==> config.mk <==
export PLATFORM = ihp-sg13g2
export DESIGN_NAME = clock_divider_mc
export DESIGN_NICKNAME = d
export VERILOG_FILES = /design/src/rtl/clock_divider_mc.sv
export SDC_FILE = /design/constraint.sdc
export NUM_CORES = 1
export LEC_CHECK = 0
export BUFFER_PORTS_ARGS = -buffer_cell sg13g2_buf_4
export CORE_MARGIN = 25
export CORE_UTILIZATION = 64
export CTS_CLUSTER_DIAMETER = 150
export DETAILED_ROUTE_END_ITERATION = 16
export PLACE_DENSITY = 0.92
export SLEW_MARGIN = 0
export SYNTH_ARGS = -nofsm -noshare
export SYNTH_HDL_FRONTEND = slang
export SYNTH_SLANG_ARGS = --single-unit
==> constraint.sdc <==
create_clock -name clk -period 2.55 [get_ports clk]
set_clock_uncertainty 0.2 [all_clocks]
set_input_delay 0.51 -clock clk [delete_from_list [all_inputs] [get_ports clk]]
set_output_delay 0.51 -clock clk [all_outputs]
set_load 0.01 [all_outputs]
==> src/rtl/clock_divider_mc.sv <==
// Multi-channel integer clock divider with shadowed, period-aligned register updates.
// Each channel emits a one-cycle tick and a pulse or ~50% square clock.
module clock_divider_mc #(
   parameter int unsigned NUM_CH = 2,
   parameter int unsigned DIV_W  = 8
) (
   input  logic                      clk,
   input  logic                      rst_n,
   input  logic [NUM_CH-1:0]         wr_en,
   input  logic [DIV_W-1:0]          div_in,
   input  logic                      mode_in,
   input  logic                      sync,
   output logic [NUM_CH-1:0]         tick_out,
   output logic [NUM_CH-1:0]         clk_out,
   output logic [NUM_CH-1:0]         pending,
   output logic [NUM_CH*DIV_W-1:0]   div_reg
);

   localparam int unsigned HW = DIV_W + 1;

   logic [DIV_W-1:0] div_a [NUM_CH];
   logic [DIV_W-1:0] div_s [NUM_CH];
   logic [DIV_W-1:0] cnt   [NUM_CH];
   logic [NUM_CH-1:0] mode_a;
   logic [NUM_CH-1:0] mode_s;
   logic [NUM_CH-1:0] pend;

   logic [NUM_CH-1:0] term;
   logic [NUM_CH-1:0] apply;
   logic [NUM_CH-1:0] sq_high;
   logic [HW-1:0]     half [NUM_CH];

   // Period end, apply strobe and square-wave high window (ceil(N/2) cycles).
   always_comb begin
      term    = '0;
      apply   = '0;
      sq_high = '0;
      for (int c = 0; c < NUM_CH; c++) begin
         half[c]    = ({1'b0, div_a[c]} + HW'(2)) >> 1;
         term[c]    = (cnt[c] == div_a[c]);
         apply[c]   = term[c] | sync;
         sq_high[c] = ({1'b0, cnt[c]} < half[c]);
      end
   end

   always_ff @(posedge clk) begin
      if (!rst_n) begin
         for (int c = 0; c < NUM_CH; c++) begin
            div_a[c] <= '0;
            div_s[c] <= '0;
            cnt[c]   <= '0;
         end
         mode_a   <= '0;
         mode_s   <= '0;
         pend     <= '0;
         tick_out <= '0;
         clk_out  <= '0;
      end else begin
         for (int c = 0; c < NUM_CH; c++) begin
            if (apply[c]) cnt[c] <= '0;
            else          cnt[c] <= cnt[c] + DIV_W'(1);

            // A write landing on the apply cycle bypasses the shadow entirely.
            if (apply[c]) begin
               if (wr_en[c]) begin
                  div_a[c]  <= div_in;
                  mode_a[c] <= mode_in;
                  pend[c]   <= 1'b0;
               end else if (pend[c]) begin
                  div_a[c]  <= div_s[c];
                  mode_a[c] <= mode_s[c];
                  pend[c]   <= 1'b0;
               end
            end else if (wr_en[c]) begin
               div_s[c]  <= div_in;
               mode_s[c] <= mode_in;
               pend[c]   <= 1'b1;
            end

            tick_out[c] <= term[c] & ~sync;
            if (mode_a[c]) clk_out[c] <= sync | sq_high[c];
            else           clk_out[c] <= term[c] & ~sync;
         end
      end
   end

   always_comb begin
      pending = pend;
      div_reg = '0;
      for (int c = 0; c < NUM_CH; c++) begin
         div_reg[c*DIV_W +: DIV_W] = div_a[c];
      end
   end

endmodule

---- Word level (Yosys, flattened, before mapping) ----
Memory sizes are Yosys's and may differ from the RTL's.
Index checks and enable logic that the tools add are counted.
cells by class
  $add $sub $neg .......................... 4
  multipliers ............................. 0
  mux-type cells .......................... 53
  magnitude comparators ................... 2
  equal/unequal tests ..................... 2
  reduce and logical (&&, ||, !) cells .... 8
  div/mod/pow operators ................... 0
  shifts and indexed selects .............. 0
  bitwise operators ....................... 20
operators by type and width
  kind                                                            count
  8-bit two-way mux                                               10
  1-bit two-way mux                                               43
  8-bit by 2-bit adder with 9-bit output (second input constant)  2
  8-bit by 1-bit adder with 8-bit output (second input constant)  2
  8-bit equality test                                             2
  8-bit less-than comparator                                      2
  1-bit bitwise OR                                                14
  2-bit AND reduction                                             4
  1-bit inverter                                                  4
  2-bit nonzero test                                              2
  2-bit OR reduction                                              2
  1-bit AND                                                       2
word-level totals
  memory bits (writable) .................. 48
  latch bits .............................. 0
  memories kept ........................... 3
  bits in read-only memories .............. 0
  register bits after elaboration ......... 10
memories
  memory  depth  width  rd ports  clocked after Yosys merged registers in  wr ports  line  source
  cnt     2      8      2         0                                        2         23    logic [DIV_W-1:0] cnt [NUM_CH];
  div_a   2      8      2         0                                        2         21    logic [DIV_W-1:0] div_a [NUM_CH];
  div_s   2      8      2         0                                        2         22    logic [DIV_W-1:0] div_s [NUM_CH];

---- Longest topological paths before layout ----
Gate-level depths: netlist (run 1).
An unclocked memory read counts as a cell.
  word-level depth ........................ 8
  depth in mapped cells ................... 8
  mapped depth without buffers ............ 6

---- Least setup slack after synthesis (run 1) ----
Ideal clock, no wire load.
  path type ............................... input-to-reg
  from .................................... in rst_n
  to ...................................... reg clk_out[0]
  cell stages on the path ................. 7
  path slack .............................. 0.913 ns
  arrival time ............................ 1.315 ns
  buffers on the path ..................... 1
  setup time .............................. 0.122 ns
  path through ............................ buf_1 and2_1 nand4_1 a221oi_1 nor2b_1 nand4_1 nand4_1
RTL lines
  element                        line  source
  start, declared                8     input logic rst_n,
  end signal, assigned by index  81    if (mode_a[c]) clk_out[c] <= sync | sq_high[c];
  end signal, assigned by index  82    else clk_out[c] <= term[c] & ~sync;
  end, declared                  14    output logic [NUM_CH-1:0] clk_out,

==> impl_metrics.csv, run 1 <==
group,metric,value,unit
cts,cts_tree,"done",
detailed_routing,wl,10900,um
power_and_ir_drop,swShare,19.3,%
sta,worst_pin_slew,0.398,ns
sta,final.min_clock_period,1.77,ns
detailed_routing,wl_metal4,436,um
layout,area_delta_synth_final,22.1,%
logic_synthesis,yosys_most_used_dff,"dfrbpq_1",
sta,slew_headroom,84.1,%
logic_synthesis,synth_top_area_share,46.7,%
detailed_routing,top_layer,"Metal4",
detailed_routing,metal3WireLength,4540,um
logic_synthesis,ys_seq_area_share,46.7,%
die,fp.dieH,148,um
global_routing,grt_pass1_vias,2936,
sta,rsz0062_at_grt,"no",
cts,cts.repair.resized,0,
critical_path,endpoint_kind,"flip-flop",
logic_synthesis,ys_types,34,
layout,antenna_cells,0,
place,gp_congestion,0.500,
logic_synthesis,netlist_top_cells_area,"dfrbpq_1 (47%), mux2_1 (7.8%), nor2_1 (5.7%), xor2_1 (4.5%), inv_1 (4.4%)",
detailed_routing,drc,0,
die,tap_cells,0,
die,rows,25,
detailed_routing,viasPerCell,5.66,
critical_path,critPathLaunchType,"flip-flop",
power_and_ir_drop,ir_worst_vdd,4.14,mV
die,coreArea,0.00916,sq mm
sta,fanout_violations,1,
global_routing,grt-ovfl-total,0,
cts,clockRootBuffer,"buf_4",
outcome,status,"finished, violations left",
layout,final_nets,512,
power_and_ir_drop,power-per-cell-area,321,mW/mm^2
cts,cts_buffer_depth,2,
logic_synthesis,synth_area,0.00609,sq mm
power_and_ir_drop,p_int,1.93,mW
die,chipWidth,148,um
detailed_routing,via_count,2839,
place,portBuffers,35,
logic_synthesis,synth_most_common_cell,"dfrbpq_1",
global_routing,antenna_found_initial,0,
job,max_cap_viol_count,0,
sta,fin_crit_sh,69.6,%
power_and_ir_drop,p_leak,158,nW
worst_hold_path,holdPathStages,2,
power_and_ir_drop,p_clk_share,31.2,%
sta,setup_slack,0.775,ns
die,ioPinCount,36,
global_routing,grt_pass1_wl,18100,um
cts,postCtsSetupBuffers,0,
critical_path,required,2.55,ns
global_routing,grt_usage,7.38,%
cts,clock_sink_count,58,
detailed_routing,wl_metal2,5940,um
critical_path,critical_path.max_fanout,8,
detailed_routing,wl_per_cell,21.7,um
cts,clk_pin_slew,0.03,ns
layout,drive_gt1_share,11.4,%
sta,clock.fmax,564,MHz
global_routing,grt_max_degree,17,
sta,hold_viol,0,
place,dp_slack,0.799,ns
critical_path,r2r_cells,6,
sta,finalSetupViolCount,0,
outcome,violations,"fanout limit",
worst_hold_path,min_path_type,"reg2reg",
logic_synthesis,yosysTopAreaCell,"dfrbpq_1",
logic_synthesis,post_synth_inst_count,384,
critical_path,arrival,1.78,ns
logic_synthesis,ys_ff_latch,58,
power_and_ir_drop,switchingPower,460,uW
sta,slew_viol_final,0,
place,hpwl,8380,um
power_and_ir_drop,power_frac_comb,12.0,%
cts,cts_buffers,17,
sta,setup_tns,0,ns
logic_synthesis,avgSynthCellArea,15.8,sq um
detailed_routing,drt_iter0_markers,238,
detailed_routing,ant_nets,0,
cts,clk_latency,0.33,ns
logic_synthesis,synth_warnings,1,
detailed_routing,drt_pass1_iterations,4,
die,initial_utilization,66.4,%
cts,holdBufCountCts,0,
logic_synthesis,synthTopCellsByCount,"dfrbpq_1 (58), inv_1 (49), nor2_1 (48), o21ai_1 (29), mux2_1 (26)",
critical_path,path_class,"reg2reg",
power_and_ir_drop,seqPwrFrac,56.8,%
cts,htree_levels,4,
die,dieArea,0.0218,sq mm
stage by stage:
| step | area, sq um | utilization [%] | hold WS (ns) | cells | power, mW |
|---|---|---|---|---|---|
| global placement | 7000 | 76.4 | 0.0874 | 479 | 1.64 |
| finish | 7430 | 81.1 | 0.115 | 502 | 2.39 |
| floorplan | 6500 | - | 0.0757 | 441 | 1.54 |
| detailed placement | 7000 | 76.4 | 0.0993 | 479 | 1.65 |
| CTS | 7430 | 81.1 | 0.117 | 502 | 2.40 |
| global route | 7430 | 81.1 | 0.127 | 502 | 2.49 |
routing by layer:
layer | track usage [%] | vias up
Metal1 | - | 1500
Metal2 | 19.4 | 1255
Metal3 | 11.1 | 84
Metal4 | 0.0211 | 0
Metal5 | 0 | -
path summary, 6_finish.rpt:
path,startpoint,endpoint,slack (ns)
setup reg to reg,div_a[0][1],div_a[0][6],0.78
hold reg to reg,mode_s[0],mode_s[0],0.11
hold / removal,mode_s[0],mode_s[0],0.11
setup / recovery,div_a[0][1],div_a[0][6],0.78
power groups by stage:
stage | logic, mW | registers [mW] | clock network, mW
CTS | 0.285 | 1.35 | 0.758
detailed placement | 0.282 | 1.37 | 0
global placement | 0.275 | 1.36 | 0
global route | 0.317 | 1.36 | 0.808
finish | 0.287 | 1.36 | 0.745
floorplan | 0.177 | 1.36 | 0
logic make-up after synthesis:
kind of cell / synth area share, %
flops: 46.7
other cells: 0.119
mux: 7.75
simple gates: 18.5
xor+xnor: 8.35
compound gates: 12.1
buf+inv: 6.47
layout by cell type, fill, tap and decap left out, types with 3 or more instances in the layout:
cell type	n
buf_4	36
inv_1	55
a221oi_1	6
nor2_1	48
a21o_1	3
and2_1	6
mux2_1	26
buf_1	17
a22oi_1	10
or2_1	5
nand2b_1	12
o21ai_1	29
nor4_1	3
dfrbpq_1	58
nand3_1	12
a21oi_1	25
nand2_1	15
nand4_1	7
nor2b_1	5
xnor2_1	16
tiehi	58
xor2_1	19
buf_8	16
sequential cells by signal, summed over array words and instances, names as in the netlist:
signal    count
cnt          16
tick_out      2
div_a        16
mode_s        2
pending       2
clk_out       2
div_s        16
mode_a        2
worst max-delay path: stages (launching register included):
cell	delay (ns)
dfrbpq_1	0.28
xor2_1	0.12
nor4_2	0.21
a21oi_2	0.15
nor3_2	0.36
mux2_1	0.26
a21oi_1	0.07
area by class of cell:
class | count | area [sq um]
clock buffers | 17 | 392
clock inverters | 6 | 32.7
fillers | 358 | 1730
inverters | 49 | 267
multi-input cells | 262 | 2840
flip-flops and latches | 58 | 2840
tie cells | 58 | 421
repair buffers | 52 | 631
Power figures use the tool's default switching activity.
==> inputs of run 2 (changes only) <==
--- a/config.mk
+++ b/config.mk
@@ -7,10 +7,10 @@
 export LEC_CHECK = 0
 export BUFFER_PORTS_ARGS = -buffer_cell sg13g2_buf_4
 export CORE_MARGIN = 25
-export CORE_UTILIZATION = 64
+export CORE_UTILIZATION = 53
 export CTS_CLUSTER_DIAMETER = 150
 export DETAILED_ROUTE_END_ITERATION = 16
-export PLACE_DENSITY = 0.92
+export PLACE_DENSITY = 0.81
 export SLEW_MARGIN = 0
 export SYNTH_ARGS = -nofsm -noshare
 export SYNTH_HDL_FRONTEND = slang
==> constraint.sdc (replaced) <==
create_clock -name clk -period 1.6 [get_ports clk]
set_clock_uncertainty 0.2 [all_clocks]
set_input_delay 0.32 -clock clk [delete_from_list [all_inputs] [get_ports clk]]
set_output_delay 0.32 -clock clk [all_outputs]
set_load 0.01 [all_outputs]
==> impl_metrics.csv, run 2 (synthesis gave the netlist of run 1 again) <==
group,metric,value,unit
cts,clk_latency,0.32,ns
cts,clk_pin_slew,0.03,ns
cts,cts_tree,"done",
critical_path,critPathLaunchType,"flip-flop",
sta,clock.fmax,654,MHz
detailed_routing,viasPerCell,5.50,
sta,slew_headroom,87.6,%
detailed_routing,ant_nets,0,
sta,whs,0.0261,ns
die,chipWidth,157,um
die,ioPinCount,36,
layout,biggestRegsByFlops,"cnt (16), div_a (16), div_s (16)",
cts,htree_levels,4,
sta,setup_tns,0,ns
detailed_routing,drt_pass1_iterations,5,
outcome,violations,"fanout limit",
global_routing,grt_pass1_wl,18500,um
place,hpwl,8810,um
die,tap_cells,0,
die,coreArea,0.0109,sq mm
detailed_routing,wl_per_cell,21.4,um
detailed_routing,wl,11200,um
place,portBuffers,35,
power_and_ir_drop,p_leak,245,nW
critical_path,endpoint_kind,"flip-flop",
sta,final.min_clock_period,1.53,ns
cts,cts_buffers,17,
layout,layout_commonest_cell,"tiehi",
critical_path,r2r-end,"div_a[0][0]",
critical_path,required,1.60,ns
power_and_ir_drop,power-per-cell-area,500,mW/mm^2
worst_hold_path,hold_end,"clk_out[1]",
sta,hold_viol,0,
place,gp_congestion,0.509,
outcome,status,"finished, violations left",
layout,final_cell_mix,"tiehi (58), inv_1 (55), dfrbpq_1 (54), nor2_1 (48), buf_4 (37)",
power_and_ir_drop,switchingPower,744,uW
sta,fin_crit_sh,95.6,%
sta,rsz0062_at_grt,"no",
cts,cts_buffer_depth,2,
power_and_ir_drop,p_int,3.10,mW
detailed_routing,drt_iter0_markers,157,
global_routing,grt_usage,6.64,%
sta,slew_viol_final,0,
critical_path,critical_path.max_fanout,8,
critical_path,r2r-start,"cnt[0][3]",
worst_hold_path,holdPathStages,3,
cts,clock_sink_count,58,
sta,finalSetupViolCount,0,
cts,clockRootBuffer,"buf_4",
power_and_ir_drop,swShare,19.4,%
detailed_routing,drc,0,
global_routing,grt-ovfl-total,0,
layout,antenna_cells,0,
power_and_ir_drop,p_clk_share,30.9,%
power_and_ir_drop,power_frac_comb,13.2,%
worst_hold_path,hp-start,"sync",
critical_path,r2r_cells,7,
critical_path,arrival,1.53,ns
global_routing,grt_pass1_vias,2993,
layout,final_nets,532,
die,fp.dieH,157,um
layout,drive_gt1_share,13.8,%
die,rows,27,
die,initial_utilization,56.0,%
critical_path,path_class,"reg2reg",
power_and_ir_drop,ir_worst_vdd,7.60,mV
global_routing,antenna_found_initial,0,
critical_path,r2r_slack,0.07,ns
global_routing,grt_max_degree,17,
sta,fanout_violations,1,
layout,area_delta_synth_final,26.3,%
power_and_ir_drop,seqPwrFrac,55.9,%
sta,worst_pin_slew,0.311,ns
job,max_cap_viol_count,0,
worst_hold_path,min_path_type,"in2reg",
die,dieArea,0.0247,sq mm
critical_path,crit_path_start,"cnt[0][3]",
detailed_routing,via_count,2873,
-- run 2: cell count changes in the layout (fill, tap and decap cells not counted), sizes merged --
cell and delta:
dlygate4sd2 +1, buf +16, dlygate4sd3 +3
-- run 2: routing by layer --
metal | wire, um | part of all wire [%] | vias to the layer above | track usage [%]
Metal1 | - | - | 1535 | -
Metal3 | 4970 | 44 | 54 | 10.8
Metal2 | 5920 | 53 | 1282 | 16.3
Metal4 | 282 | 2.5 | 2 | 0
Metal5 | 2 | 0.018 | - | 0
-- run 2: stage by stage --
step           std cells  cell area (sq um)  setup WS (ns)  power (mW)  util, %
3_5_place_dp         494               7150        0.00469        2.65     65.7
6_report             522               7690         0.0707        3.84     70.7
3_3_place_gp         494               7150         0.0125        2.64     65.7
2_1_floorplan        441               6500         0.0592        2.45        -
5_1_grt              522               7690        0.00149        3.99     70.7
4_1_cts              521               7650         0.0147        3.85     70.4
-- run 2: area by class of cell --
type | instances | area [sq um]
Clock buffer | 17 | 392
Multi-Input combinational cell | 262 | 2860
Timing Repair Buffer | 72 | 860
Fill cell | 521 | 3190
Clock inverter | 6 | 32.7
Tie cell | 58 | 421
Inverter | 49 | 267
Sequential cell | 58 | 2850
-- run 2: power groups by stage --
stage               registers (mW)  clock network [mW]  logic [mW]
finish                        2.15                1.19       0.507
global route                  2.16                1.28       0.559
CTS                           2.14                1.21       0.501
detailed placement            2.16                   0       0.489
global placement              2.16                   0       0.476
floorplan                     2.17                   0       0.283
-- run 2: critical path, cell delays in order (launching register included) --
cell and delay (ns):
dfrbpq_1 0.22, xor2_1 0.13, nor4_2 0.19, a21oi_2 0.15, nor3_2 0.12, buf_4 0.15
mux2_1 0.17, a21oi_1 0.08
-- run 2: how the worst max path moves through the flow --
stage,slack (ns),end
floorplan,0.06,div_a[0][4]
global placement,0.01,div_a[1][6]
detailed placement,0.005,div_a[1][6]
CTS,0.01,div_a[1][6]
global route,0.001,div_s[0][14]
finish,0.07,div_a[0][0]
-- run 2: timing repair --
item	CTS	global route
setup endpoints to repair	1	22
endpoints found under the hold margin	3	0
pin swaps	0	7
hold buffers	4	0
setup buffers	0	1
gates resized for setup	1	9
==> inputs of run 3 (changes only) <==
--- a/config.mk
+++ b/config.mk
@@ -7,10 +7,10 @@
 export LEC_CHECK = 0
 export BUFFER_PORTS_ARGS = -buffer_cell sg13g2_buf_4
 export CORE_MARGIN = 25
-export CORE_UTILIZATION = 53
+export CORE_UTILIZATION = 59
 export CTS_CLUSTER_DIAMETER = 150
 export DETAILED_ROUTE_END_ITERATION = 16
-export PLACE_DENSITY = 0.81
+export PLACE_DENSITY = 0.86
 export SLEW_MARGIN = 0
 export SYNTH_ARGS = -nofsm -noshare
 export SYNTH_HDL_FRONTEND = slang
==> constraint.sdc (replaced) <==
create_clock -name clk -period 1.7 [get_ports clk]
set_clock_uncertainty 0.2 [all_clocks]
set_input_delay 0.34 -clock clk [delete_from_list [all_inputs] [get_ports clk]]
set_output_delay 0.34 -clock clk [all_outputs]
set_load 0.01 [all_outputs]
==> impl_metrics.csv, run 3 (synthesis gave the netlist of run 1 again) <==
group,metric,value,unit
place,hpwl,8310,um
power_and_ir_drop,power-per-cell-area,475,mW/mm^2
cts,clk_latency,0.33,ns
layout,layout_commonest_cell,"tiehi",
die,chipWidth,152,um
sta,fanout_violations,1,
die,coreArea,0.00991,sq mm
cts,clock_sink_count,58,
layout,multiInputGateArea,0.00286,sq mm
detailed_routing,ant_nets,0,
global_routing,grt_max_degree,17,
critical_path,endpoint_kind,"flip-flop",
place,portBuffers,35,
worst_hold_path,holdPathStages,3,
sta,slew_viol_final,0,
global_routing,grt_pass1_vias,2868,
layout,fillers,449,
die,rows,26,
job,max_cap_viol_count,0,
detailed_routing,via_count,2835,
die,ioPinCount,36,
detailed_routing,wl,10800,um
cts,clockRootBuffer,"buf_4",
layout,final_cell_mix,"tiehi (58), inv_1 (55), dfrbpq_1 (55), nor2_1 (48), buf_4 (37)",
sta,whs,0.0308,ns
detailed_routing,wl_per_cell,21.0,um
power_and_ir_drop,p_leak,188,nW
detailed_routing,wl_metal2,6030,um
critical_path,arrival,1.62,ns
cts,cts_buffer_depth,2,
layout,biggestRegsByFlops,"cnt (16), div_a (16), div_s (16)",
critical_path,r2r_cells,7,
layout,regArea,0.00285,sq mm
layout,drive_gt1_share,12.8,%
sta,worst_pin_slew,0.337,ns
detailed_routing,drt_pass1_iterations,4,
detailed_routing,drt_iter0_markers,194,
die,fp.dieH,152,um
die,dieArea,0.0230,sq mm
sta,finalSetupViolCount,0,
critical_path,r2r_slack,0.08,ns
critical_path,r2r-start,"div_a[0][1]",
layout,antenna_cells,0,
power_and_ir_drop,ir_worst_vdd,3.41,mV
sta,final.min_clock_period,1.62,ns
outcome,violations,"fanout limit",
layout,area_delta_synth_final,25.0,%
worst_hold_path,min_path_type,"in2reg",
critical_path,critPathLaunchType,"flip-flop",
layout,final_cells,516,
global_routing,grt_pass1_wl,17500,um
power_and_ir_drop,total_power,3.61,mW
sta,clock.fmax,617,MHz
cts,cts_tree,"done",
place,gp_congestion,0.459,
global_routing,grt-ovfl-total,0,
critical_path,required,1.70,ns
power_and_ir_drop,p_int,2.91,mW
critical_path,critical_path.max_fanout,8,
detailed_routing,drc,0,
die,initial_utilization,61.4,%
sta,fin_crit_sh,95.3,%
power_and_ir_drop,p_clk_share,31.2,%
global_routing,grt_usage,6.62,%
critical_path,r2r-end,"div_a[0][5]",
die,tap_cells,0,
sta,slew_headroom,86.6,%
detailed_routing,viasPerCell,5.49,
critical_path,path_class,"reg2reg",
cts,htree_levels,4,
detailed_routing,wl_metal4,207,um
cts,cts_buffers,17,
detailed_routing,metal3WireLength,4590,um
power_and_ir_drop,switchingPower,701,uW
sta,hold_viol,0,
global_routing,antenna_found_initial,0,
layout,final_nets,526,
cts,clk_pin_slew,0.03,ns
worst_hold_path,hp-start,"sync",
power_and_ir_drop,seqPwrFrac,56.1,%
power_and_ir_drop,power_frac_comb,12.7,%
power_and_ir_drop,swShare,19.4,%
worst_hold_path,hold_end,"clk_out[1]",
outcome,status,"finished, violations left",
place,dp.cells,486,
## run 3: cell types whose count changed in the layout (fill, tap and decap cells not counted), sizes merged
cell / change
buf: -6
dlygate4sd2: -1
dlygate4sd3: +1
## run 3: routing by layer
metal | vias up | part of all wire (%) | GRT usage (%)
Metal5 | - | 0.028 | 0
Metal4 | 2 | 1.9 | 0
Metal3 | 59 | 42 | 10.0
Metal2 | 1242 | 56 | 17.3
Metal1 | 1532 | - | -
## run 3: what timing repair did
item / 4_1_cts / 5_1_grt
hold endpoints to repair: 3 / 2
setup endpoints to repair: 0 / 28
resized for setup: 0 / 5
hold buffers: 2 / 2
setup buffers: 0 / 3
## run 3: worst max-delay path by stage
stage | startpoint | to | slack, ns | depth (start not counted)
after detailed placement | cnt[1][0] | div_s[0][11] | 0.11 | 7
final | div_a[0][1] | div_a[0][5] | 0.08 | 7
after global placement | div_a[1][1] | div_a[1][7] | 0.13 | 7
after global routing | div_a[0][1] | div_a[0][5] | -0.03 | 7
after floorplan | div_a[0][4] | div_a[0][4] | 0.16 | 6
after CTS | cnt[1][0] | div_s[0][11] | 0.08 | 7
## run 3: area by class of cell
type / instances / share of cell area (%)
Multi-Input combinational cell: 262 / 37.7
Sequential cell: 58 / 37.4
Timing Repair Buffer: 66 / 10.3
Tie cell: 58 / 5.53
Clock buffer: 17 / 5.15
Inverter: 49 / 3.51
Clock inverter: 6 / 0.429
## run 3: stage by stage
step / setup TNS, ns / setup WS (ns) / utilization [%] / cell area [sq um]
floorplan: 0 / 0.159 / - / 6500
global placement: 0 / 0.134 / 71.3 / 7070
detailed placement: 0 / 0.105 / 71.3 / 7070
CTS: 0 / 0.0823 / 76.0 / 7520
global route: -0.0298 / -0.0298 / 76.8 / 7610
finish: 0 / 0.0805 / 76.8 / 7610
## run 3: power by group through the flow
stage,Sequential [mW],Combinational [mW],Clock (mW)
2_1_floorplan,2.04,0.266,0
3_3_place_gp,2.04,0.428,0
3_5_place_dp,2.04,0.437,0
4_1_cts,2.02,0.443,1.15
5_1_grt,2.04,0.505,1.21
6_report,2.03,0.458,1.13
## run 3: critical path, cell delays in order (launching register included)
cell and delay (ns):
dfrbpq_1 0.23, xor2_1 0.13, nor4_2 0.20, a21oi_2 0.15, nor3_2 0.11, buf_2 0.16
mux2_1 0.21, a21oi_1 0.09
